$ cat src/rtl/alu_pkg.sv
// Definitions shared by the ALU and its issue controller: opcodes, instruction
// field layout, flag width and the issue FSM states.
package alu_pkg;

    localparam logic [7:0] OP_AND  = 8'h01;
    localparam logic [7:0] OP_OR   = 8'h02;
    localparam logic [7:0] OP_XOR  = 8'h03;
    localparam logic [7:0] OP_ADD  = 8'h05;
    localparam logic [7:0] OP_LSH  = 8'h08;
    localparam logic [7:0] OP_MOV  = 8'h0D;
    localparam logic [7:0] OP_ASHU = 8'h0F;

    // Instruction word layout: [15:8] opcode, [7:4] Rdest, [3:0] Rsrc
    localparam int INSTR_W = 16;
    localparam int OPC_LSB = 8;
    localparam int OPC_W   = 8;
    localparam int RD_LSB  = 4;
    localparam int RS_LSB  = 0;
    localparam int RF_AW   = 4;
    localparam int DATA_W  = 16;
    localparam int FLAG_W  = 5;

    typedef enum logic [1:0] {
        ST_IDLE  = 2'd0,
        ST_ISSUE = 2'd1,
        ST_EXEC  = 2'd2
    } issue_state_e;

    function automatic logic isLegalOp(input logic [7:0] op);
        logic legal;
        case (op)
            OP_AND, OP_OR, OP_XOR, OP_ADD,
            OP_LSH, OP_MOV, OP_ASHU: legal = 1'b1;
            default:                 legal = 1'b0;
        endcase
        return legal;
    endfunction

endpackage

$ cat src/rtl/regfile16x16.sv
// General register file: one synchronous write port, three combinational read
// ports (source operand, destination operand, debug).
module regfile16x16
    import alu_pkg::*;
#(
    parameter int NREGS = 16
) (
    input  logic              clk,
    input  logic              rst_n,
    input  logic              we_i,
    input  logic [RF_AW-1:0]  waddr_i,
    input  logic [DATA_W-1:0] wdata_i,
    input  logic [RF_AW-1:0]  rsAddr_i,
    input  logic [RF_AW-1:0]  rdAddr_i,
    input  logic [RF_AW-1:0]  dbgAddr_i,
    output logic [DATA_W-1:0] rsData_o,
    output logic [DATA_W-1:0] rdData_o,
    output logic [DATA_W-1:0] dbgData_o
);

    logic [DATA_W-1:0] mem_q [NREGS];

    always_ff @(posedge clk or negedge rst_n) begin
        if (!rst_n) begin
            for (int i = 0; i < NREGS; i++) begin
                mem_q[i] <= '0;
            end
        end else if (we_i) begin
            mem_q[waddr_i] <= wdata_i;
        end
    end

    assign rsData_o  = mem_q[rsAddr_i];
    assign rdData_o  = mem_q[rdAddr_i];
    assign dbgData_o = mem_q[dbgAddr_i];

endmodule

$ cat src/rtl/alu_issue_ctrl.sv
// Issues one instruction at a time to the external ALU and writes the result
// back to the register file; three-state sequence IDLE -> ISSUE -> EXEC.
module alu_issue_ctrl
    import alu_pkg::*;
#(
    parameter int NREGS = 16,
    parameter int CNT_W = 16
) (
    input  logic               clk,
    input  logic               rst_n,
    input  logic               instr_valid,
    input  logic [INSTR_W-1:0] instr,
    output logic               instr_ready,
    input  logic               ld_en,
    input  logic [RF_AW-1:0]   ld_addr,
    input  logic [DATA_W-1:0]  ld_data,
    output logic [DATA_W-1:0]  alu_r1,
    output logic [DATA_W-1:0]  alu_r2,
    output logic [7:0]         alu_opcode,
    input  logic [DATA_W-1:0]  alu_out,
    input  logic [FLAG_W-1:0]  alu_flags,
    output logic [FLAG_W-1:0]  psr_flags,
    output logic               done,
    output logic               illegal,
    output logic [CNT_W-1:0]   retired,
    input  logic [RF_AW-1:0]   dbg_addr,
    output logic [DATA_W-1:0]  dbg_data
);

    issue_state_e       state_q;
    logic [INSTR_W-1:0] instr_q;
    logic [DATA_W-1:0]  aluR1_q;
    logic [DATA_W-1:0]  aluR2_q;
    logic [7:0]         aluOpcode_q;
    logic [FLAG_W-1:0]  psrFlags_q;
    logic               done_q;
    logic               illegal_q;
    logic [CNT_W-1:0]   retired_q;

    logic [7:0]         latchedOp;
    logic [RF_AW-1:0]   rdAddr;
    logic [RF_AW-1:0]   rsAddr;
    logic [DATA_W-1:0]  rsData;
    logic [DATA_W-1:0]  rdData;

    logic               rfWe_d;
    logic [RF_AW-1:0]   rfWaddr_d;
    logic [DATA_W-1:0]  rfWdata_d;

    assign latchedOp = instr_q[OPC_LSB +: OPC_W];
    assign rdAddr    = instr_q[RD_LSB +: RF_AW];
    assign rsAddr    = instr_q[RS_LSB +: RF_AW];

    // Host loads own the write port in IDLE, ALU writeback owns it in EXEC
    always_comb begin
        rfWe_d    = 1'b0;
        rfWaddr_d = '0;
        rfWdata_d = '0;
        if (state_q == ST_IDLE && ld_en) begin
            rfWe_d    = 1'b1;
            rfWaddr_d = ld_addr;
            rfWdata_d = ld_data;
        end else if (state_q == ST_EXEC) begin
            rfWe_d    = 1'b1;
            rfWaddr_d = rdAddr;
            rfWdata_d = alu_out;
        end
    end

    regfile16x16 #(
        .NREGS(NREGS)
    ) u_regfile (
        .clk      (clk),
        .rst_n    (rst_n),
        .we_i     (rfWe_d),
        .waddr_i  (rfWaddr_d),
        .wdata_i  (rfWdata_d),
        .rsAddr_i (rsAddr),
        .rdAddr_i (rdAddr),
        .dbgAddr_i(dbg_addr),
        .rsData_o (rsData),
        .rdData_o (rdData),
        .dbgData_o(dbg_data)
    );

    always_ff @(posedge clk or negedge rst_n) begin
        if (!rst_n) begin
            state_q     <= ST_IDLE;
            instr_q     <= '0;
            aluR1_q     <= '0;
            aluR2_q     <= '0;
            aluOpcode_q <= '0;
            psrFlags_q  <= '0;
            done_q      <= 1'b0;
            illegal_q   <= 1'b0;
            retired_q   <= '0;
        end else begin
            done_q    <= 1'b0;
            illegal_q <= 1'b0;
            case (state_q)
                ST_IDLE: begin
                    if (instr_valid) begin
                        instr_q <= instr;
                        state_q <= ST_ISSUE;
                    end
                end
                ST_ISSUE: begin
                    // Operands are read here, so a load at the accept edge is already visible
                    if (isLegalOp(latchedOp)) begin
                        aluR1_q     <= rsData;
                        aluR2_q     <= rdData;
                        aluOpcode_q <= latchedOp;
                        state_q     <= ST_EXEC;
                    end else begin
                        illegal_q <= 1'b1;
                        state_q   <= ST_IDLE;
                    end
                end
                ST_EXEC: begin
                    psrFlags_q <= alu_flags;
                    retired_q  <= retired_q + CNT_W'(1);
                    done_q     <= 1'b1;
                    state_q    <= ST_IDLE;
                end
                default: begin
                    state_q <= ST_IDLE;
                end
            endcase
        end
    end

    assign instr_ready = (state_q == ST_IDLE);
    assign alu_r1      = aluR1_q;
    assign alu_r2      = aluR2_q;
    assign alu_opcode  = aluOpcode_q;
    assign psr_flags   = psrFlags_q;
    assign done        = done_q;
    assign illegal     = illegal_q;
    assign retired     = retired_q;

endmodule

$ cat config.mk
export PLATFORM = ihp-sg13g2
export DESIGN_NAME = alu_issue_ctrl
export DESIGN_NICKNAME = d
export VERILOG_FILES = /design/src/rtl/alu_pkg.sv /design/src/rtl/regfile16x16.sv /design/src/rtl/alu_issue_ctrl.sv
export SDC_FILE = /design/constraint.sdc
export NUM_CORES = 1
export LEC_CHECK = 0
export ABC_CLOCK_PERIOD_IN_PS = 3810
export BUFFER_PORTS_ARGS = -buffer_cell sg13g2_buf_2
export CAP_MARGIN = 40
export CORE_UTILIZATION = 45
export CTS_CLUSTER_DIAMETER = 200
export DETAILED_ROUTE_END_ITERATION = 10
export PLACE_DENSITY = 0.61
export SYNTH_ARGS = -nofsm -noshare
export SYNTH_HDL_FRONTEND = slang
export SYNTH_SLANG_ARGS = --single-unit
$ cat constraint.sdc
create_clock -name clk -period 3.81 [get_ports clk]
set_input_delay 0.1905 -clock clk [delete_from_list [all_inputs] [get_ports clk]]
set_output_delay 0.1905 -clock clk [all_outputs]
set_load 0.02 [all_outputs]
# After elaboration in Yosys (flattened, before gate mapping)
# Index checks and enable logic that the tools add are counted.
[classes] reduce_logical=6 bitwise=4 eq_ne=10 n_mux=25 magnitude_cmp=5 addsub=1
[op_table] operator="bitwise mux 256 bit" n=1
[op_table] operator="binary-select mux 16 bit (select 4 bit)" n=3
[op_table] operator="two-way mux 16 bit" n=9
[op_table] operator="demux 16 bit (select 4 bit)" n=1
[op_table] operator="equality test 8 x 4 -> 1 bit, second input constant" n=3
[op_table] operator=">= comparator 5 bit, second input constant" n=4
[op_table] operator="NOT 4 -> 5 bit" n=4
[op_table] operator="adder 16 x 1 -> 16 bit, second input constant" n=1
[op_table] operator="equality test 8 x 2 -> 1 bit, second input constant" n=2
[op_table] operator="equality test 8 x 1 -> 1 bit, second input constant" n=1
[op_table] operator="equality test 8 x 3 -> 1 bit, second input constant" n=1
[op_table] operator="two-way mux 4 bit" n=2
[op_table] operator="OR reduction 7 bit" n=1
[op_table] operator="two-way mux 1 bit" n=6
[op_table] operator="less-than comparator 5 x 1 -> 1 bit, second input constant" n=1
[op_table] operator="two-way mux 2 bit" n=2
[op_table] operator="case mux 2 bit (2 select lines)" n=1
[op_table] operator="AND reduction 2 bit" n=2
[op_table] operator="equality test 2 x 1 -> 1 bit, second input constant" n=1
[op_table] operator="equality test 2 bit, second input constant" n=1
[op_table] operator="logical AND 1 bit" n=2
[op_table] operator="zero test 2 bit" n=1
[op_table] operator="!= test 2 bit, second input constant" n=1
[totals] regBits=337 inputBits=65 output_inout_bits=80

# Logic depth before layout (Yosys ltp)
# Gate-level depths: netlist of the first run.
[logic_depth] ltp_word=9 depth_mapped=9

# Hierarchy
# From an unflattened synthesis of the first run, not the netlist that was laid out.
[hier_totals] cells_unflattened=1277 area_unflattened_um2=34830.2
[modules_own_cells] module="regfile16x16" instances=1 area_each_um2=28640.3 cells_each=1023
[modules_own_cells] module="alu_issue_ctrl" instances=1 area_each_um2=6189.9 cells_each=254

# Worst setup path after synthesis of the first run
# No wires, ideal clock.
[synth_path] path_kind="input -> output" from="input dbg_addr[2]" to="output dbg_data[10]" arrival_time_ns=1.104 t_required_ns=3.619 path_buffers=3 slack_ns=2.515 cell_stages=5 cell_sequence="buf_1 buf_2 buf_2 mux4_1 mux4_1"
[synth_via] elab_chain_cells=4
[synth_rtl] item="from (decl)" line="alu_issue_ctrl.sv:26" source="input logic [RF_AW-1:0] dbg_addr,"
[synth_rtl] item="NOT 4 -> 5 bit (not written as such)" line="regfile16x16.sv:35" source="assign dbgData_o = mem_q[dbgAddr_i];"
[synth_rtl] item="binary-select mux 16 bit (select 4 bit)" line="regfile16x16.sv:35"
[synth_rtl] item="two-way mux 16 bit (not written as such) (2 in series)" line="regfile16x16.sv:35"
[synth_rtl] item="to (decl)" line="alu_issue_ctrl.sv:27" source="output logic [DATA_W-1:0] dbg_data"
# No other way between the ends. The select of a mux whose other input is x is not followed.

# Worst setup path after layout of the first run
[layout_path] from="register instr_q[7]" to="register aluR2_q[11] (netlist: alu_r2[11])"
[layout_via] elab_chain_cells=4
[layout_rtl] item="from (decl)" line="alu_issue_ctrl.sv:31" source="logic [INSTR_W-1:0] instr_q;"
[layout_rtl] item="from (signal assigned)" line="alu_issue_ctrl.sv:103" source="instr_q <= instr;"
[layout_rtl] item="NOT 4 -> 5 bit (not written as such)" line="regfile16x16.sv:34" source="assign rdData_o = mem_q[rdAddr_i];"
[layout_rtl] item="binary-select mux 16 bit (select 4 bit)" line="regfile16x16.sv:34"
[layout_rtl] item="two-way mux 16 bit (not written as such) (2 in series)" line="regfile16x16.sv:34"
[layout_rtl] item="to (signal assigned)" line="alu_issue_ctrl.sv:111" source="aluR2_q <= rdData;"
[layout_rtl] item="to (decl)" line="alu_issue_ctrl.sv:33" source="logic [DATA_W-1:0] aluR2_q;"
# No other way between the ends. The select of a mux whose other input is x is not followed.
# A chain may end at the register's enable or synchronous reset.

==> results of run 1 <==
[layer usage]
| metal | routed length [um] | part of all wire [%] | vias up | GRT usage [%] |
|---|---|---|---|---|
| Metal1 | - | - | 6417 | - |
| Metal5 | 0 | 0 | - | 0 |
| Metal2 | 39800 | 51 | 6570 | 23.8 |
| Metal4 | 1950 | 2.5 | 0 | 0.115 |
| Metal3 | 35900 | 46 | 276 | 16.7 |
[power by group through the flow]
| stage | clock (mW) | sequential (mW) | combinational [mW] |
|---|---|---|---|
| 2_1_floorplan | 0 | 5.82 | 1.57 |
| 3_3_place_gp | 0 | 5.93 | 1.94 |
| 3_5_place_dp | 0 | 5.94 | 1.96 |
| 4_1_cts | 3.34 | 5.90 | 1.97 |
| 5_1_grt | 3.47 | 5.96 | 2.08 |
| 6_report | 3.33 | 5.91 | 1.96 |
[flip-flops by register name (all words and copies together), names as in the netlist]
| register | cells |
|---|---|
| done | 1 |
| alu_r2 | 16 |
| alu_opcode | 8 |
| instr_q | 16 |
| illegal | 1 |
| u_regfile.mem_q | 256 |
| retired | 16 |
| state_q | 2 |
| psr_flags | 5 |
| alu_r1 | 16 |
[cell usage after synthesis]
library cell,instances
nor3_2,1
buf_8,63
nor3_1,2
nand3_1,5
a21o_1,5
nand2_2,1
dfrbpq_1,337
a21oi_2,30
nand2_1,221
xnor2_1,11
and2_1,6
buf_1,21
nand3b_1,4
nor2b_1,1
nor2_1,9
nand2b_2,1
inv_4,1
nor4_1,2
a22oi_1,16
a21oi_1,9
o21ai_1,208
inv_1,21
nor4_2,2
mux2_1,73
nand4_1,17
mux4_1,240
and3_1,1
xor2_1,5
buf_4,54
nor2_2,31
buf_2,39
buf_16,9
[cell type report]
type                            instances  area share [%]
Sequential cell                       337            43.3
Clock inverter                          1          0.0143
Multi-Input combinational cell        901            41.5
Inverter                               22           0.328
Antenna cell                            1          0.0143
Timing Repair Buffer                  381            7.96
Clock buffer                           58            6.90
[kinds of logic after synthesis]
logic type,count (synthesis),synth area share (%)
XOR/XNOR,16,0.651
AND/OR/NAND/NOR,304,6.98
AO/OA/AOI/OAI,268,7.41
multiplexers,313,29.4
flip-flops,337,46.3
buffers and inverters,208,9.28
[worst max-delay path: stages (launching register included)]
cell and delay [ns]:
dfrbpq_1 0.19, buf_1 0.27, buf_1 0.28, buf_1 0.35, buf_1 0.41, mux4_1 0.32
mux4_1 0.23, mux2_1 0.12
[path summary, 6_finish.rpt]
path,startpoint,endpoint,cells past startpoint
max reg2reg,instr_q[7],alu_r2[11],7
min reg2reg,alu_opcode[6],alu_opcode[6],1
max in group asynchronous,rst_n,alu_r2[14],5
max,instr_q[7],alu_r2[11],7
min,instr[10],instr_q[10],2
min in group asynchronous,rst_n,u_regfile.mem_q[165],1
[per-stage QoR]
stage | instance area (um^2) | setup slack [ns] | cells
after floorplan | 35700 | 2.52 | 1446
after global placement | 35500 | 1.56 | 1641
after detailed placement | 35500 | 1.51 | 1641
after CTS | 38100 | 1.51 | 1700
after global routing | 38100 | 1.31 | 1700
final | 38100 | 1.52 | 1701
==> flow_metrics.tcl, run 1 <==
set metrics [dict create \
    cp_max_fo 8 \
    postLayoutCoreUtil_pct 48.6 \
    fillers 4213 \
    firstDrtPassIters 4 \
    drt_iter0_drc 830 \
    critPathCaptureType "flop" \
    die_y_um 316 \
    core_um2 78500 \
    max_freq_mhz 437 \
    numCtsBuffers 52 \
    p_int_mw 8.90 \
    p_comb_share_pct 17.5 \
    cts_root_buffer "buf_16" \
    die_w_um 316 \
    r2r_slack_ns 1.52 \
    power_leakage_nw 2800 \
    cts_resized 0 \
    layout_commonest_cell "dfrbpq_1" \
    grt_max_degree 9 \
    die_area_um2 100000 \
    wl_per_cell_um 45.6 \
    p_sw_mw 2.30 \
    slew_headroom_pct 71.5 \
    grt_pass1_vias 13800 \
    drc 0 \
    cts_max_path_buffers 3 \
    irDropWorstVdd_uv 4510 \
    ys_seq_area_share_pct 46.3 \
    synth_top_area_share_pct 46.3 \
    path_class "flop to flop" \
    whs_ns 0.104 \
    postSynthAreaPerCell_um2 24.7 \
    clkPwrFrac_pct 29.7 \
    syn2layout_area_growth_pct 6.99 \
    cts_setup_buffers 0 \
    final-seq-area_um2 16500 \
    crit_arrival_ns 2.45 \
    hpwl_um 59200 \
    drv_fanout 1 \
    slew_violations 0 \
    place.gp.congestion 0.510 \
    syn_area_um2 35700 \
    track_usage_pct 10.0 \
    status "finished, violations left" \
    insertion_delay_ns 0.28 \
    syn_inst 1446 \
    yosys_register_bits 337 \
    rsz0062_at_grt "false" \
    power.total_mw 11.2 \
    synth.net_count 1511 \
    holdBufCountCts 0 \
    start_util_pct 45.4 \
    hold_path.class "input port to flop" \
    seq_power_share_pct 52.8 \
    fin_nets 1760 \
    fin_skew_ns 0.00809 \
    gr-total-overflow 0 \
    avgViaCountPerCell 7.80 \
    fin_setup_tns_ns 0 \
    mostFrequentLayoutCells "dfrbpq_1 (337), mux4_1 (240), buf_1 (232)" \
    finalHoldViolations 0 \
    report.final.setup_viol 0 \
    multi_input_area_um2 15800 \
    port_buffers 144 \
    swShare_pct 20.5 \
    clk_pin_slew_worst_paths_ns 0.03 \
    period_share_pct 60.0 \
    synth_top_area_cell "dfrbpq_1" \
    cts_max_level 3 \
    grt_pass1_wl_um 113000 \
    ys.warnings.count 1 \
    layout-drive-gt1-share_pct 16.1 \
    ant_nets 0 \
    n_tap_cell 0 \
    io_pins 145 \
    min_period_ns 2.29 \
    cellPowerDensity_nw_per_um2 294 \
    cap_violations 0 \
    critPathLaunchType "flop" \
    synthTopCellsByArea "dfrbpq_1 (46%), mux4_1 (26%), o21ai_1 (5.3%)" \
    cts.sinks 337 \
    cts_tree "done" \
    yosysUniqueCellTypes 32 \
    violations "fanout limit" \
    vias 13300 \
    required_ns 3.97 \
    num_rows 74 \
    finalWirelength_um 77600 \
    antenna_found_initial 1 \
    worst_slew_pin_slew_ns 0.714 \
]
Note: power is estimated with default switching activity, not from simulation.
==> inputs of run 2 (changes only) <==
--- a/config.mk
+++ b/config.mk
@@ -5,13 +5,14 @@
 export SDC_FILE = /design/constraint.sdc
 export NUM_CORES = 1
 export LEC_CHECK = 0
-export ABC_CLOCK_PERIOD_IN_PS = 3810
+export ABC_AREA = 1
+export ABC_CLOCK_PERIOD_IN_PS = 2200
 export BUFFER_PORTS_ARGS = -buffer_cell sg13g2_buf_2
 export CAP_MARGIN = 40
 export CORE_UTILIZATION = 45
 export CTS_CLUSTER_DIAMETER = 200
 export DETAILED_ROUTE_END_ITERATION = 10
-export PLACE_DENSITY = 0.61
+export PLACE_DENSITY = 0.6
 export SYNTH_ARGS = -nofsm -noshare
 export SYNTH_HDL_FRONTEND = slang
 export SYNTH_SLANG_ARGS = --single-unit
==> constraint.sdc (replaced) <==
create_clock -name clk -period 2.2 [get_ports clk]
set_input_delay 0.11 -clock clk [delete_from_list [all_inputs] [get_ports clk]]
set_output_delay 0.11 -clock clk [all_outputs]
set_load 0.02 [all_outputs]
==> run 2 against run 1 <==
Against the previous run:
- the run now ends clean
- non-clock buffer count rose by 229
- fmax is 18% higher
- sequential power up 74%
- sequential share of layout area decreased by 4.0 points
- power up 78%
- synthesized area rose by 2.9%
- critical path depth rose by 4
- sequential cell count unchanged
- routed wire length grew 36%
- synthesized cell count up 85%
- critical path type unchanged
- largest cell class is now multi-input combinational cells
- largest power group unchanged
- highest routed layer is now Metal5
==> flow_metrics.tcl, run 2 <==
set metrics [dict create \
    hold_path.class "input port to flop" \
    finalWirelength_um 105000 \
    numCtsBuffers 52 \
    postSynthAreaPerCell_um2 13.7 \
    diodes 0 \
    synth_top_area_share_pct 45.0 \
    postLayoutCoreUtil_pct 52.0 \
    die_w_um 321 \
    synth_top_area_cell "dfrbpq_1" \
    wl_metal4_um 8100 \
    synthFlopType "dfrbpq_1" \
    wl_metal3_um 48000 \
    ys.warnings.count 1 \
    core_um2 80800 \
    track_usage_pct 13.1 \
    layout-drive-gt1-share_pct 9.33 \
    seq_power_share_pct 51.9 \
    fin_nets 3124 \
    cts_resized 0 \
    cts_setup_buffers 0 \
    crit_family "buffers and inverters" \
    antenna_found_initial 0 \
    cts.sinks 337 \
    cts_max_path_buffers 3 \
    finalHoldViolations 0 \
    synth.most_common_cell "o21ai_1" \
    syn2layout_area_growth_pct 14.6 \
    gr-total-overflow 0 \
    path_buf_inv 5 \
    power.total_mw 19.9 \
    yosys_register_bits 337 \
    synthTopCellsByArea "dfrbpq_1 (45%), o21ai_1 (16%), a21oi_1 (10%)" \
    irDropWorstVdd_uv 10500 \
    power_leakage_nw 2650 \
    yosysUniqueCellTypes 30 \
    fin_setup_tns_ns 0 \
    place.gp.congestion 0.517 \
    hpwl_um 81200 \
    path_class "flop to flop" \
    critPathLaunchType "flop" \
    crit_chain "nor2_2 > nand2_1 > inv_1 > a22oi_1 > inv_2 > nand2_1 > inv_1 > nand2_1 > buf_2 > buf_1 > o21ai_1" \
    die_y_um 321 \
    critical_path.slowest_cell "nand2_1" \
    rsz0062_at_grt "false" \
    cellPowerDensity_nw_per_um2 473 \
    cts_root_buffer "buf_16" \
    swShare_pct 25.2 \
    largest-register "u_regfile.mem_q" \
    synth.net_count 2736 \
    final_area_um2 42100 \
    period_share_pct 88.4 \
    metal2Wirelength_um 49300 \
    port_buffers 144 \
    cp_max_fo 8 \
    critPathCaptureType "flop" \
    insertion_delay_ns 0.28 \
    drv_fanout 0 \
    place_area_um2 39100 \
    grt_pass1_vias 20200 \
    worst_slew_pin_slew_ns 0.616 \
    drt_iter0_drc 1647 \
    p_comb_share_pct 18.9 \
    wl_per_cell_um 34.4 \
    required_ns 2.35 \
    firstDrtPassIters 5 \
    synthTopCellsByCount "o21ai_1 (642), nand2_1 (414), a21oi_1 (407)" \
    ant_nets 0 \
    mostFrequentLayoutCells "o21ai_1 (642), nand2_1 (414), a21oi_1 (407)" \
    io_pins 145 \
    cap_violations 0 \
    clk_pin_slew_worst_paths_ns 0.03 \
    die_area_um2 103000 \
    max_freq_mhz 514 \
    syn_inst 2671 \
    cts_max_level 3 \
    crit_arrival_ns 2.09 \
    ys_seq_area_share_pct 45.0 \
    crit_top_cell "nand2_1" \
    grt_pass1_wl_um 155000 \
    start_util_pct 45.4 \
    fin_skew_ns 0.00966 \
    n_tap_cell 0 \
    syn_area_um2 36700 \
    layout_commonest_cell "o21ai_1" \
    report.final.setup_viol 0 \
    avgViaCountPerCell 7.02 \
    cts_tree "done" \
    grt_max_degree 9 \
    slew_violations 0 \
    clkPwrFrac_pct 29.2 \
    slew_headroom_pct 75.4 \
    num_rows 75 \
    largest_reg_flops 256 \
    vias 21500 \
    critPathMaxStageDelay_ns 0.31 \
    fillers 4708 \
    min_period_ns 1.95 \
    status "completed" \
    p_sw_mw 5.01 \
    drc 0 \
    p_int_mw 14.9 \
]
-- run 2: layout make-up --
type | instances | area (um^2) | area share, %
sequential | 337 | 16500 | 39.3
clock inverter | 1 | 5.44 | 0.0129
timing repair buffer | 610 | 5170 | 12.3
multi-input combinational | 1874 | 16700 | 39.8
clock buffer | 58 | 2630 | 6.26
inverter | 184 | 1010 | 2.39
-- run 2: worst paths after layout --
| check | slack, ns | to | from | cells after the start |
|---|---|---|---|---|
| max | 0.25 | u_regfile.mem_q[59] | state_q[1] | 11 |
| min | 0.17 | u_regfile.mem_q[6] | ld_data[6] | 3 |
| max reg2reg | 0.25 | u_regfile.mem_q[59] | state_q[1] | 11 |
| min reg2reg | 0.27 | alu_opcode[4] | alu_opcode[4] | 1 |
| max in group asynchronous | 1.30 | u_regfile.mem_q[74] | rst_n | 5 |
| min in group asynchronous | 0.27 | u_regfile.mem_q[223] | rst_n | 2 |
-- run 2: worst reg2reg max path: stages (launching register included) --
cell      delay [ns]
dfrbpq_1        0.20
nor2_2          0.10
nand2_1         0.16
inv_1           0.15
a22oi_1         0.13
inv_2           0.07
nand2_1         0.07
inv_1           0.08
nand2_1         0.31
buf_2           0.24
buf_1           0.18
o21ai_1         0.12
-- run 2: cells by family (layout without fill, tap and decap cells) --
logic type	Yosys count	after routing	synth area share, %
xor gates and xnor gates	10	10	0.396
AOI/OAI and AO/OA	1106	1106	27.8
and+or+nand+nor	736	736	16.3
muxes	22	22	1.09
buffers and inverters	460	853	9.43
DFF	337	337	45.0
-- run 2: per-layer routing --
| metal | share of wire, % | vias to the layer above | track usage, % |
|---|---|---|---|
| Metal1 | - | 10100 | - |
| Metal2 | 47 | 10300 | 31.5 |
| Metal3 | 45 | 1074 | 21.4 |
| Metal4 | 7.7 | 10 | 0.618 |
| Metal5 | 0.072 | - | 0 |
-- run 2: power groups by stage --
stage | clock (mW) | sequential [mW] | combinational (mW)
2_1_floorplan | 0 | 10.3 | 2.10
3_3_place_gp | 0 | 10.4 | 3.61
3_5_place_dp | 0 | 10.4 | 3.67
4_1_cts | 5.81 | 10.3 | 3.71
5_1_grt | 6.04 | 10.4 | 4.13
6_report | 5.81 | 10.3 | 3.76
-- run 2: repair_timing --
item	4_1_cts	5_1_grt
endpoints found under the setup margin	0	0
hold endpoints to repair	21	0
hold buffers	21	0
-- run 2: through the flow --
| stage | setup WS (ns) | cells | hold WS (ns) |
|---|---|---|---|
| after floorplan | 0.856 | 2671 | 0.207 |
| after global placement | 0.285 | 2984 | 0.268 |
| after detailed placement | 0.257 | 2984 | 0.268 |
| after CTS | 0.232 | 3064 | 0.121 |
| after global routing | 0.0720 | 3064 | 0.152 |
| final | 0.255 | 3064 | 0.173 |
